--- src/rtl/split_result_collector_pkg.sv ---
// Shared definitions for the split result collector slice.
// Holds the collector state encoding and the default widths used by the
// interface, the saturating counter and the top module.
package split_pkg;

  localparam int NUM_SPLITS_DEF = 9;
  localparam int CAND_W_DEF     = 32;

  typedef enum logic [1:0] {
    ST_IDLE = 2'd0,
    ST_RUN  = 2'd1,
    ST_DONE = 2'd2
  } state_t;

endpackage

--- src/rtl/split_result_collector_if.sv ---
// Candidate result handshake between the per-split checkers and the
// collector.
//   in_valid : producer has a candidate result on in_x
//   in_ready : collector takes in_x this cycle
//   in_x     : one result bit per split, bit i from split_i
// master = producer side (checkers), slave = collector side.
interface split_result_collector_if
  import split_pkg::*;
#(
  parameter int NUM_SPLITS = NUM_SPLITS_DEF
);

  logic                  in_valid;
  logic                  in_ready;
  logic [NUM_SPLITS-1:0] in_x;

  modport master (
    output in_valid,
    output in_x,
    input  in_ready
  );

  modport slave (
    input  in_valid,
    input  in_x,
    output in_ready
  );

endinterface

--- src/rtl/split_result_collector_sat_counter.sv ---
// Saturating up-counter used for the satisfying-candidate count.
//   clk, rst_n : clock, asynchronous active-low reset
//   clr        : synchronous clear, wins over inc
//   inc        : add one unless already all-ones
//   count      : current value
//   all_ones   : count has saturated
module split_sat_counter
  import split_pkg::*;
#(
  parameter int W = CAND_W_DEF
) (
  input  logic         clk,
  input  logic         rst_n,
  input  logic         clr,
  input  logic         inc,
  output logic [W-1:0] count,
  output logic         all_ones
);

  assign all_ones = &count;

  always_ff @(posedge clk or negedge rst_n) begin
    if (!rst_n) begin
      count <= '0;
    end else if (clr) begin
      count <= '0;
    end else if (inc && !all_ones) begin
      count <= count + W'(1);
    end
  end

endmodule

--- src/rtl/split_result_collector.sv ---
// Collects one result vector per candidate from the split checkers, decides
// whether the candidate satisfies every split, and summarises a job of
// num_cand candidates started by a start pulse.
//   clk, rst_n : clock, asynchronous active-low reset
//   start      : job start, honoured only in IDLE
//   num_cand   : candidate count, sampled on an accepted start
//   in_bus     : valid/ready/x handshake from the checkers (slave side)
//   busy       : job running
//   done       : one-cycle pulse when the job ends
//   sat_found  : at least one satisfying candidate in this job
//   sat_idx    : index of the first satisfying candidate
//   sat_count  : satisfying candidates, saturating
//   fail_mask  : sticky OR of ~in_x over accepted candidates
//
// state   | meaning
// --------+--------------------------------------------------------
// IDLE    | waiting for start, previous results held
// RUN     | accepting candidates, busy and in_ready high
// DONE    | single cycle, done pulse, results final
module split_result_collector
  import split_pkg::*;
#(
  parameter int NUM_SPLITS    = NUM_SPLITS_DEF,
  parameter int CAND_W        = CAND_W_DEF,
  parameter bit STOP_ON_FIRST = 1'b0
) (
  input  logic                  clk,
  input  logic                  rst_n,
  input  logic                  start,
  input  logic [CAND_W-1:0]     num_cand,
  split_result_collector_if.slave in_bus,
  output logic                  busy,
  output logic                  done,
  output logic                  sat_found,
  output logic [CAND_W-1:0]     sat_idx,
  output logic [CAND_W-1:0]     sat_count,
  output logic [NUM_SPLITS-1:0] fail_mask
);

  state_t state_q, state_d;

  logic              ready_int;
  logic              job_start;
  logic              accept;
  logic              all_sat;
  logic              last_cand;
  logic              sat_count_full;
  logic [CAND_W-1:0] cand_idx;
  logic [CAND_W-1:0] target;

  assign job_start = (state_q == ST_IDLE) && start;
  // Derived straight from the state so the handshake has no comb loop.
  assign accept    = in_bus.in_valid && (state_q == ST_RUN);
  assign all_sat   = &in_bus.in_x;
  assign last_cand = (cand_idx == target - CAND_W'(1));

  assign in_bus.in_ready = ready_int;

  always_ff @(posedge clk or negedge rst_n) begin
    if (!rst_n) begin
      state_q <= ST_IDLE;
    end else begin
      state_q <= state_d;
    end
  end

  always_comb begin
    state_d   = state_q;
    busy      = 1'b0;
    done      = 1'b0;
    ready_int = 1'b0;
    case (state_q)
      ST_IDLE: begin
        if (start) begin
          state_d = (num_cand == '0) ? ST_DONE : ST_RUN;
        end
      end
      ST_RUN: begin
        busy      = 1'b1;
        ready_int = 1'b1;
        if (accept && (last_cand || (STOP_ON_FIRST && all_sat))) begin
          state_d = ST_DONE;
        end
      end
      ST_DONE: begin
        done    = 1'b1;
        state_d = ST_IDLE;
      end
      default: begin
        state_d = ST_IDLE;
      end
    endcase
  end

  always_ff @(posedge clk or negedge rst_n) begin
    if (!rst_n) begin
      cand_idx  <= '0;
      target    <= '0;
      sat_found <= 1'b0;
      sat_idx   <= '0;
      fail_mask <= '0;
    end else if (job_start) begin
      cand_idx  <= '0;
      target    <= num_cand;
      sat_found <= 1'b0;
      sat_idx   <= '0;
      fail_mask <= '0;
    end else if (accept) begin
      fail_mask <= fail_mask | ~in_bus.in_x;
      if (all_sat && !sat_found) begin
        sat_found <= 1'b1;
        sat_idx   <= cand_idx;
      end
      cand_idx <= cand_idx + CAND_W'(1);
    end
  end

  split_sat_counter #(
    .W (CAND_W)
  ) u_sat_count (
    .clk      (clk),
    .rst_n    (rst_n),
    .clr      (job_start),
    .inc      (accept && all_sat && !sat_count_full),
    .count    (sat_count),
    .all_ones (sat_count_full)
  );

endmodule

--- src/flat_wrapper.sv ---
// flat-port wrapper written by rule: the top's interface ports become plain ports
module split_result_collector_flat import split_pkg::*;
#(
  parameter int NUM_SPLITS    = NUM_SPLITS_DEF,
  parameter int CAND_W        = CAND_W_DEF,
  parameter bit STOP_ON_FIRST = 1'b0
)
  (clk, rst_n, start, num_cand, busy, done, sat_found, sat_idx, sat_count, fail_mask, in_bus_in_valid, in_bus_in_x, in_bus_in_ready);
  split_result_collector_if #(.NUM_SPLITS(NUM_SPLITS)) in_bus_i ();
  input  logic clk;
  input  logic rst_n;
  input  logic start;
  input  logic [CAND_W-1:0] num_cand;
  output logic busy;
  output logic done;
  output logic sat_found;
  output logic [CAND_W-1:0] sat_idx;
  output logic [CAND_W-1:0] sat_count;
  output logic [NUM_SPLITS-1:0] fail_mask;
  input wire logic [$bits(in_bus_i.in_valid)-1:0] in_bus_in_valid;
  input wire logic [$bits(in_bus_i.in_x)-1:0] in_bus_in_x;
  output wire logic [$bits(in_bus_i.in_ready)-1:0] in_bus_in_ready;
  assign in_bus_i.in_valid = in_bus_in_valid;
  assign in_bus_i.in_x = in_bus_in_x;
  assign in_bus_in_ready = in_bus_i.in_ready;
  split_result_collector #(.NUM_SPLITS(NUM_SPLITS), .CAND_W(CAND_W), .STOP_ON_FIRST(STOP_ON_FIRST)) u_core (.clk(clk), .rst_n(rst_n), .start(start), .num_cand(num_cand), .in_bus(in_bus_i), .busy(busy), .done(done), .sat_found(sat_found), .sat_idx(sat_idx), .sat_count(sat_count), .fail_mask(fail_mask));
endmodule
--- config.mk ---
export PLATFORM = asap7
export DESIGN_NAME = split_result_collector_flat
export DESIGN_NICKNAME = d
export VERILOG_FILES = /design/src/rtl/split_result_collector_pkg.sv /design/src/rtl/split_result_collector_if.sv /design/src/rtl/split_result_collector_sat_counter.sv /design/src/rtl/split_result_collector.sv /design/src/flat_wrapper.sv
export SDC_FILE = /design/constraint.sdc
export NUM_CORES = 1
export LEC_CHECK = 0
export BUFFER_PORTS_ARGS = -buffer_cell BUFx2_ASAP7_75t_R
export CAP_MARGIN = 25
export CORE_MARGIN = 1.5
export CORE_UTILIZATION = 63
export CORNER = WC
export CTS_CLUSTER_SIZE = 28
export DETAILED_ROUTE_END_ITERATION = 16
export PLACE_DENSITY = 0.86
export SYNTH_ARGS = -nofsm -noshare
export SYNTH_HDL_FRONTEND = slang
export SYNTH_SLANG_ARGS = --single-unit
--- constraint.sdc ---
# times in ps, capacitances in fF
create_clock -name clk -period 1000 [get_ports clk]
set_clock_uncertainty 5 [all_clocks]
set_input_delay 200 -clock clk [delete_from_list [all_inputs] [get_ports clk]]
set_output_delay 200 -clock clk [all_outputs]
set_load 2 [all_outputs]
==> results.yml, run 1 <==
worst_setup_path:
  r2r_cells: 7
  crit_start: "u_core.u_sat_count.count[2]$_DFFE_PN0P_"
  critPathRequiredTime_ps: 1079
  timing.critical_path.buf_inv: 0
  ff2ff_setup_slack_ps: 264
  crit_arrival_ps: 815
  r2r_start: "u_core.u_sat_count.count[2]$_DFFE_PN0P_"
  r2r-end: "u_core.u_sat_count.count[15]$_DFFE_PN0P_"
  cp_num_cells: 7
  critPathMaxFanout: 20
  endpoint_kind: "register"
  cpLargestDelayFamily: "simple AND/OR/NAND/NOR gates"
  crit_path_max_incr_delay_ps: 131
  cp_cell_sequence: "OR4x1 > OR5x1 > OR4x1 > OAI21x1 > OR5x1 > XNOR2x2 > NOR2x1"
  cpMaxStageDelayCell: "OAI21x1"
  startpoint_type: "register"
  crit_type: "register to register"
logic_synthesis:
  yosys-top-cells-count: "DFFASRHQNx1 (140), INVx1 (103), OR3x1 (65)"
  synth_most_common_cell: "DFFASRHQNx1"
  synth_top_cell_by_area: "DFFASRHQNx1"
  syn-cell-area_um2: 117.4
  ys_seq_area_frac: 0.4521
  synth_top_area_frac: 0.4521
  syn_avg_cell_area_um2: 0.1421
  synth_cell_types: 34
  ys_ff_latch: 140
  synthFlopType: "DFFASRHQNx1"
  ys.warnings.count: 1
  synth_cells: 826
  ys_top_cells_by_area: "DFFASRHQNx1 (45%), OAI21x1 (5.3%), OR3x1 (4.8%), XNOR2x2 (4.4%), AND3x1 (4.2%)"
  synthArstFlopShare: 1.000
run:
  maxCapViolCount: 0
timing:
  fin_crit_ps: 736.1
  tightestPinTransition_ps: 242.6
  fin_ws_ps: 263.9
  relSlewSlack: 0.2418
  fmax_ghz: 1.359
  rsz0062_at_grt: "false"
  setup_violations: 0
  tns_ps: 0
  fin_crit_sh: 0.7361
  whs_ps: 76.34
  slew_violations: 0
  hold_viol: 0
clock_tree:
  cts_tree: "built"
  cts_resized: 0
  cts_num_sinks: 140
  clk_pin_slew_ps: 24
  cts_buffers: 17
  postCtsHoldBufs: 0
  postCtsSetupBuffers: 0
  cts.path.max_buffers: 2
  clockRootBuffer: "BUFx4"
  cts_htree_levels: 4
  clk_latency_ps: 127
place:
  port_buffers: 121
  place_ws_ps: 278.5
  dp_hpwl_um: 1744
  place_inst: 1140
  placed_area_um2: 131.8
  gp_congestion: 0.5374
die:
  die_w_um: 16.65
  core_area_um2: 183.7
  start_util: 0.6390
  rows: 50
  pin_count: 122
  die_area_um2: 277.2
  die_y_um: 16.65
layout:
  multiInputGateArea_um2: 55.81
  num-fill-cells: 971
  utilization: 0.7454
  register_area_um2: 53.07
  design_area_um2: 136.9
  layout.nets: 1104
  drive_above_1_share: 0.2724
  syn_to_final_growth_pct: 16.64
  fin_cells: 1172
  diodes: 0
route:
  dr.first_iter.drc_count: 221
  ant_nets: 0
  wl_m2_um: 812
  dr.max_layer_used: "M5"
  vias: 8362
  drt_pass1_iterations: 4
  wire_per_inst_um: 1.985
  drc_errors: 0
  wl_um: 2327
  wl_m4_um: 240
  dr_wl_m3_um: 1196
  via_per_inst: 7.135
power:
  leakagePower_nw: 1427
  irDropWorstVdd_uv: 1241
  power_uw: 298.2
  p_per_area_nw_per_um2: 2178
hold_path:
  holdCritPathClass: "input pin to async pin"
global_route:
  grt_overflow: 0
  grt_util_all_layers: 0.1021
  first_global_vias: 7638
  grt_max_degree: 80
  grt_pass1_wl_um: 3752
status:
  outcome: "complete, no violations"
[worst register-to-register path, stage delays in order, from the launching register on]
cell         delay, ps
DFFASRHQNx1        112
OR4x1               92
OR5x1               85
OR4x1              107
OAI21x1            132
OR5x1               89
XNOR2x2             58
NOR2x1              16
[how the worst max path moves through the flow]
stage / slack, ps / end
5_1_grt: 250 / u_core.u_sat_count.count[15]$_DFFE_PN0P_
3_5_place_dp: 278 / u_core.u_sat_count.count[1]$_DFFE_PN0P_
6_report: 264 / u_core.u_sat_count.count[15]$_DFFE_PN0P_
4_1_cts: 276 / u_core.u_sat_count.count[15]$_DFFE_PN0P_
3_3_place_gp: 289 / u_core.u_sat_count.count[1]$_DFFE_PN0P_
2_1_floorplan: 389 / u_core.u_sat_count.count[15]$_DFFE_PN0P_
[area by class of cell]
class	instances	area share
inverters	103	0.03290
clock inverters	11	0.007240
flip-flops and latches	140	0.3876
well taps	100	0.02129
clock buffers	21	0.03035
multi-input cells	531	0.4076
tie cells	140	0.04472
repair buffers	126	0.06836
[report_power, final]
group | total [mW] | switching (mW) | leakage, nW | internal [mW]
Combinational | 0.0467 | 0.0207 | 957 | 0.0250
Clock | 0.126 | 0.0536 | 102 | 0.0721
Sequential | 0.126 | 0.0130 | 368 | 0.112
Total | 0.298 | 0.0873 | 1430 | 0.209
[kinds of logic (layout without fill, tap and decap cells)]
| kind of cell | count (synthesis) | count (layout) | synth area share |
|---|---|---|---|
| AO/OA/AOI/OAI | 148 | 148 | 0.1376 |
| XOR/XNOR | 58 | 58 | 0.07936 |
| buffers and inverters | 154 | 261 | 0.07216 |
| flip-flops | 140 | 140 | 0.4521 |
| other | 1 | 140 | 0.0003726 |
| AND/OR/NAND/NOR | 325 | 325 | 0.2584 |
[flip-flops by register name (all words and copies together) (netlist names)]
signal	cells
u_core.cand_idx	32
u_core.sat_idx	32
u_core.target	32
u_core.u_sat_count.count	32
u_core.fail_mask	9
u_core.state_q	2
u_core.sat_found	1
[layer usage]
metal  global-route usage  vias to the layer above
M3                 0.2098                      564
M7                      0                        -
M6                      0                        0
M4                0.03503                       80
M5                0.03174                        0
M1                      -                     3124
M2                 0.2226                     4594
[cells in the final DEF, fill, tap and decap left out, types with 2 or more instances in the layout]
cell type	count
AND2x2	33
AND3x1	57
AND4x1	19
AND5x1	10
AO21x1	54
AO31x2	3
AO32x1	3
AOI211x1	2
AOI21x1	10
BUFx10	19
BUFx2	122
BUFx5	2
DFFASRHQNx1	140
INVx1	103
INVx3	2
INVx4	6
INVx5	2
NAND2x1	34
NAND3x1	4
NOR2x1	42
OA211x2	5
OA21x2	14
OAI21x1	53
OR2x2	18
OR3x1	65
OR4x1	25
OR5x1	16
TIEHIx1	140
XNOR2x2	32
XOR2x2	25
No activity file was read; power rests on OpenSTA's default activity.
==> run 2: changes to the inputs <==
- CORE_UTILIZATION: 63 -> 59
- PLACE_DENSITY: 0.86 -> 0.82
- clock period: 1000 -> 740 ps (I/O delays scaled with it)
==> run 2 against run 1 <==
Against the previous run: sequential share of layout area decreased by 0.25 points; global-route usage decreased by 0.58 points; clock power increased by 37%; fmax increased by 14%; utilization decreased by 3.5 points; first-iteration DRC count decreased by 13%; combinational power increased by 44%; sequential power increased by 32%; cell count increased by 0.94%; routed wire length decreased by 0.39%; power increased by 36%.
==> results.yml, run 2 (same netlist as run 1, synthesis figures left out) <==
layout:
  register_area_um2: 53.07
  drive_above_1_share: 0.2784
  layout.nets: 1113
  diodes: 0
  num-fill-cells: 1037
  multiInputGateArea_um2: 55.81
  final_cell_mix: "DFFASRHQNx1 (140), TIEHIx1 (140), BUFx2 (131)"
  syn_to_final_growth_pct: 17.41
  fin_cells: 1183
timing:
  hold_viol: 0
  fin_crit_sh: 0.8746
  setup_violations: 0
  slew_violations: 0
  tightestPinTransition_ps: 257.5
  relSlewSlack: 0.1954
  fin_crit_ps: 647.2
  tns_ps: 0
  fmax_ghz: 1.545
  rsz0062_at_grt: "false"
clock_tree:
  clk_latency_ps: 123
  cts_tree: "built"
  cts_num_sinks: 140
  cts_resized: 0
  postCtsHoldBufs: 0
  postCtsSetupBuffers: 0
  cts_htree_levels: 4
  clockRootBuffer: "BUFx4"
  clk_pin_slew_ps: 23
  cts.path.max_buffers: 2
  cts_buffers: 17
global_route:
  grt_pass1_wl_um: 3807
  grt_overflow: 0
  grt_max_degree: 93
  first_global_vias: 7556
  grt_util_all_layers: 0.09632
place:
  port_buffers: 121
  dp_hpwl_um: 1743
  place_inst: 1151
  gp_congestion: 0.5622
power:
  p_seq_frac: 0.410
  swShare: 0.2791
  internal-power_uw: 291.5
  power.switching_uw: 113.4
  comb_power_share: 0.166
  irDropWorstVdd_uv: 1366
  leakagePower_nw: 1444
  p_per_area_nw_per_um2: 2948
  clkPwrFrac: 0.425
route:
  dr.first_iter.drc_count: 193
  wl_m4_um: 244
  ant_nets: 0
  via_per_inst: 7.006
  wl_m2_um: 864
  vias: 8288
  wire_per_inst_um: 1.959
  wl_um: 2318
  dr_wl_m3_um: 1133
  drc_errors: 0
  drt_pass1_iterations: 4
worst_setup_path:
  critPathMaxFanout: 23
  crit_type: "register to register"
  critPathRequiredTime_ps: 845
  ff2ff_setup_slack_ps: 93
  startpoint_type: "register"
  critical_path.endpoint: "u_core.u_sat_count.count[5]$_DFFE_PN0P_"
  crit_arrival_ps: 752
  cp_cell_sequence: "OR4x1 > OR5x1 > OR4x1 > BUFx2 > OA21x2 > OA211x2 > AO221x1"
  crit_start: "u_core.u_sat_count.count[8]$_DFFE_PN0P_"
  crit_path_max_incr_delay_ps: 113
  cpMaxStageDelayCell: "DFFASRHQNx1"
  r2r_cells: 7
  crit_top_cell: "OR4x1"
  r2r_start: "u_core.u_sat_count.count[8]$_DFFE_PN0P_"
  r2r-end: "u_core.u_sat_count.count[5]$_DFFE_PN0P_"
  endpoint_kind: "register"
die:
  rows: 51
  die_y_um: 17.11
  die_area_um2: 292.6
  pin_count: 122
  core_area_um2: 194.1
  start_util: 0.6049
  die_w_um: 17.11
hold_path:
  holdCritPathClass: "input pin to register"
run:
  maxCapViolCount: 0
status:
  outcome: "complete, no violations"
-- run 2: power groups by stage --
stage | clock [mW] | sequential, mW | combinational, mW
6_report | 0.173 | 0.166 | 0.0674
5_1_grt | 0.180 | 0.167 | 0.0711
4_1_cts | 0.174 | 0.166 | 0.0674
3_5_place_dp | 0 | 0.169 | 0.0672
3_3_place_gp | 0 | 0.169 | 0.0666
2_1_floorplan | 0 | 0.165 | 0.0562
-- run 2: cell type report --
cell class,count,share of cell area
clock inverter,7,0.004337
tie,140,0.04443
sequential,140,0.3850
timing repair buffer,135,0.07309
multi-input combinational,531,0.4049
tap,102,0.02158
clock buffer,25,0.03395
inverter,103,0.03268
-- run 2: stage by stage --
step / util / hold WS [ps] / cell area, um^2 / setup slack (ps) / power (mW)
finish: 0.7102 / 52.25 / 137.8 / 92.80 / 0.4064
global route: 0.7102 / 45.40 / 137.8 / 81.39 / 0.4186
CTS: 0.7102 / 49.32 / 137.8 / 96.58 / 0.4078
detailed placement: 0.6830 / 85.97 / 132.6 / 94.21 / 0.2365
global placement: 0.6830 / 85.33 / 132.6 / 99.43 / 0.2357
floorplan: - / 80.85 / 123.5 / 152.6 / 0.2210
-- run 2: how the worst min path moves through the flow --
stage	startpoint	end	slack [ps]	cells after the start
final	num_cand[31]	u_core.target[31]$_DFFE_PN0P_	52	2
after CTS	num_cand[31]	u_core.target[31]$_DFFE_PN0P_	49	2
after detailed placement	u_core.u_sat_count.count[9]$_DFFE_PN0P_	u_core.u_sat_count.count[9]$_DFFE_PN0P_	86	1
after global routing	num_cand[31]	u_core.target[31]$_DFFE_PN0P_	45	2
after floorplan	u_core.u_sat_count.count[9]$_DFFE_PN0P_	u_core.u_sat_count.count[9]$_DFFE_PN0P_	81	1
after global placement	u_core.u_sat_count.count[9]$_DFFE_PN0P_	u_core.u_sat_count.count[9]$_DFFE_PN0P_	85	1
-- run 2: critical path: cells and delay by family, from the launching register on --
family / cells / cell delay (ps)
AOI/OAI and AO/OA: 3 / 219
DFF: 1 / 113
and+or+nand+nor: 3 / 239
buffers and inverters: 1 / 54
-- run 2: metal layers --
layer | part of all wire | track usage
M7 | 0 | 0
M6 | 0 | 0
M5 | 0.032 | 0.02746
M4 | 0.11 | 0.02756
M3 | 0.49 | 0.1874
M2 | 0.37 | 0.2302
==> run 3: changes to the inputs <==
- RECOVER_POWER: unset -> 100
==> run 3 against run 2 <==
Against the previous run: the run now ends with max-slew violations unresolved; sequential power about the same; global-route usage unchanged; critical endpoint unchanged; first-iteration DRC count decreased by 7.3%; combinational power about the same; fmax decreased by 0.30%; clock power about the same; critical path type unchanged.
==> results.yml, run 3 (same netlist as run 1, synthesis figures left out) <==
status:
  outcome: "finished, violations left"
  violations: "max-slew violations"
worst_setup_path:
  crit_type: "register to register"
  ff2ff_setup_slack_ps: 91
  crit_path_max_incr_delay_ps: 113
  cpMaxStageDelayCell: "DFFASRHQNx1"
  endpoint_kind: "register"
  startpoint_type: "register"
  crit_arrival_ps: 754
  cp_cell_sequence: "OR4x1 > OR5x1 > OR4x1 > BUFx2 > OA21x2 > OA211x2 > AO221x1"
  critPathRequiredTime_ps: 845
  r2r-end: "u_core.u_sat_count.count[5]$_DFFE_PN0P_"
  cpLargestDelayFamily: "simple AND/OR/NAND/NOR gates"
  crit_top_cell: "OR4x1"
  r2r_cells: 7
  timing.critical_path.buf_inv: 1
  r2r_start: "u_core.u_sat_count.count[8]$_DFFE_PN0P_"
  critPathMaxFanout: 23
clock_tree:
  cts_tree: "built"
  clk_latency_ps: 123
  postCtsSetupBuffers: 0
  cts_htree_levels: 4
  postCtsHoldBufs: 0
  cts_buffers: 17
  cts_resized: 0
  cts_num_sinks: 140
  clockRootBuffer: "BUFx4"
  cts.path.max_buffers: 2
  clk_pin_slew_ps: 23
timing:
  fmax_ghz: 1.541
  relSlewSlack: -0.9678
  fin_crit_ps: 649.1
  hold_viol: 0
  fin_crit_sh: 0.8772
  whs_ps: 52.17
  setup_violations: 0
  tns_ps: 0
  rsz0062_at_grt: "false"
  slew_violations: 200
  tightestPinTransition_ps: 629.7
die:
  pin_count: 122
  start_util: 0.6049
  die_area_um2: 292.6
  core_area_um2: 194.1
  die_w_um: 17.11
  die_y_um: 17.11
  rows: 51
power:
  irDropWorstVdd_uv: 1372
  leakagePower_nw: 1435
  p_per_area_nw_per_um2: 2958
layout:
  drive_above_1_share: 0.2784
  final_cell_mix: "DFFASRHQNx1 (140), TIEHIx1 (140), BUFx2 (136)"
  fin_cells: 1183
  syn_to_final_growth_pct: 17.23
  diodes: 0
  utilization: 0.7091
  layout.nets: 1113
  num-fill-cells: 1040
global_route:
  grt_util_all_layers: 0.09632
  grt_max_degree: 93
  grt_overflow: 0
  grt_pass1_wl_um: 3807
  first_global_vias: 7556
route:
  ant_nets: 0
  vias: 8390
  via_per_inst: 7.092
  wire_per_inst_um: 1.965
  dr.first_iter.drc_count: 179
  wl_um: 2325
  drc_errors: 0
  drt_pass1_iterations: 4
hold_path:
  whs_path_depth: 2
  hold_end: "u_core.target[31]$_DFFE_PN0P_"
  holdCritPathClass: "input pin to register"
  worstHoldStart: "num_cand[31]"
place:
  port_buffers: 121
  gp_congestion: 0.5622
  dp_hpwl_um: 1743
  place_inst: 1151
run:
  maxCapViolCount: 0
## run 3: worst max path at each step
stage / from / depth (start not counted) / slack [ps] / endpoint
after global placement: in_bus_in_x[8] / 8 / 99 / u_core.u_sat_count.count[20]$_DFFE_PN0P_
after global routing: u_core.u_sat_count.count[8]$_DFFE_PN0P_ / 7 / 81 / u_core.u_sat_count.count[5]$_DFFE_PN0P_
final: u_core.u_sat_count.count[8]$_DFFE_PN0P_ / 7 / 91 / u_core.u_sat_count.count[5]$_DFFE_PN0P_
after floorplan: u_core.u_sat_count.count[8]$_DFFE_PN0P_ / 8 / 153 / u_core.u_sat_count.count[29]$_DFFE_PN0P_
after CTS: u_core.u_sat_count.count[2]$_DFFE_PN0P_ / 7 / 97 / u_core.u_sat_count.count[1]$_DFFE_PN0P_
after detailed placement: in_bus_in_x[8] / 8 / 94 / u_core.u_sat_count.count[20]$_DFFE_PN0P_
## run 3: metal layers
layer | wire length [um] | share of wire | up-vias | global-route usage
M2 | 865 | 0.37 | 4595 | 0.2302
M7 | 0 | 0 | - | 0
M5 | 74 | 0.032 | 0 | 0.02746
M3 | 1141 | 0.49 | 570 | 0.1874
M4 | 243 | 0.10 | 84 | 0.02756
M1 | - | - | 3141 | -
M6 | 0 | 0 | 0 | 0
## run 3: final cells by class
type | count | area, um^2 | area share
Tap cell | 102 | 2.974 | 0.02161
Clock buffer | 25 | 4.680 | 0.03401
Sequential cell | 140 | 53.07 | 0.3856
Inverter | 103 | 4.505 | 0.03274
Timing Repair Buffer | 135 | 9.856 | 0.07162
Tie cell | 140 | 6.124 | 0.04450
Clock inverter | 7 | 0.5978 | 0.004344
Multi-Input combinational cell | 531 | 55.81 | 0.4056
## run 3: report_power, final
part	leakage, nW	internal (mW)	switching [mW]
Clock	105	0.105	0.0682
Combinational	963	0.0348	0.0316
Sequential	368	0.152	0.0141
Total	1430	0.292	0.114
## run 3: stage by stage
stage / area [um^2] / power [mW] / setup WS, ps
floorplan: 123.5 / 0.2210 / 152.6
global placement: 132.6 / 0.2357 / 99.43
detailed placement: 132.6 / 0.2365 / 94.21
CTS: 137.8 / 0.4078 / 96.58
global route: 137.6 / 0.4188 / 81.39
finish: 137.6 / 0.4071 / 90.88
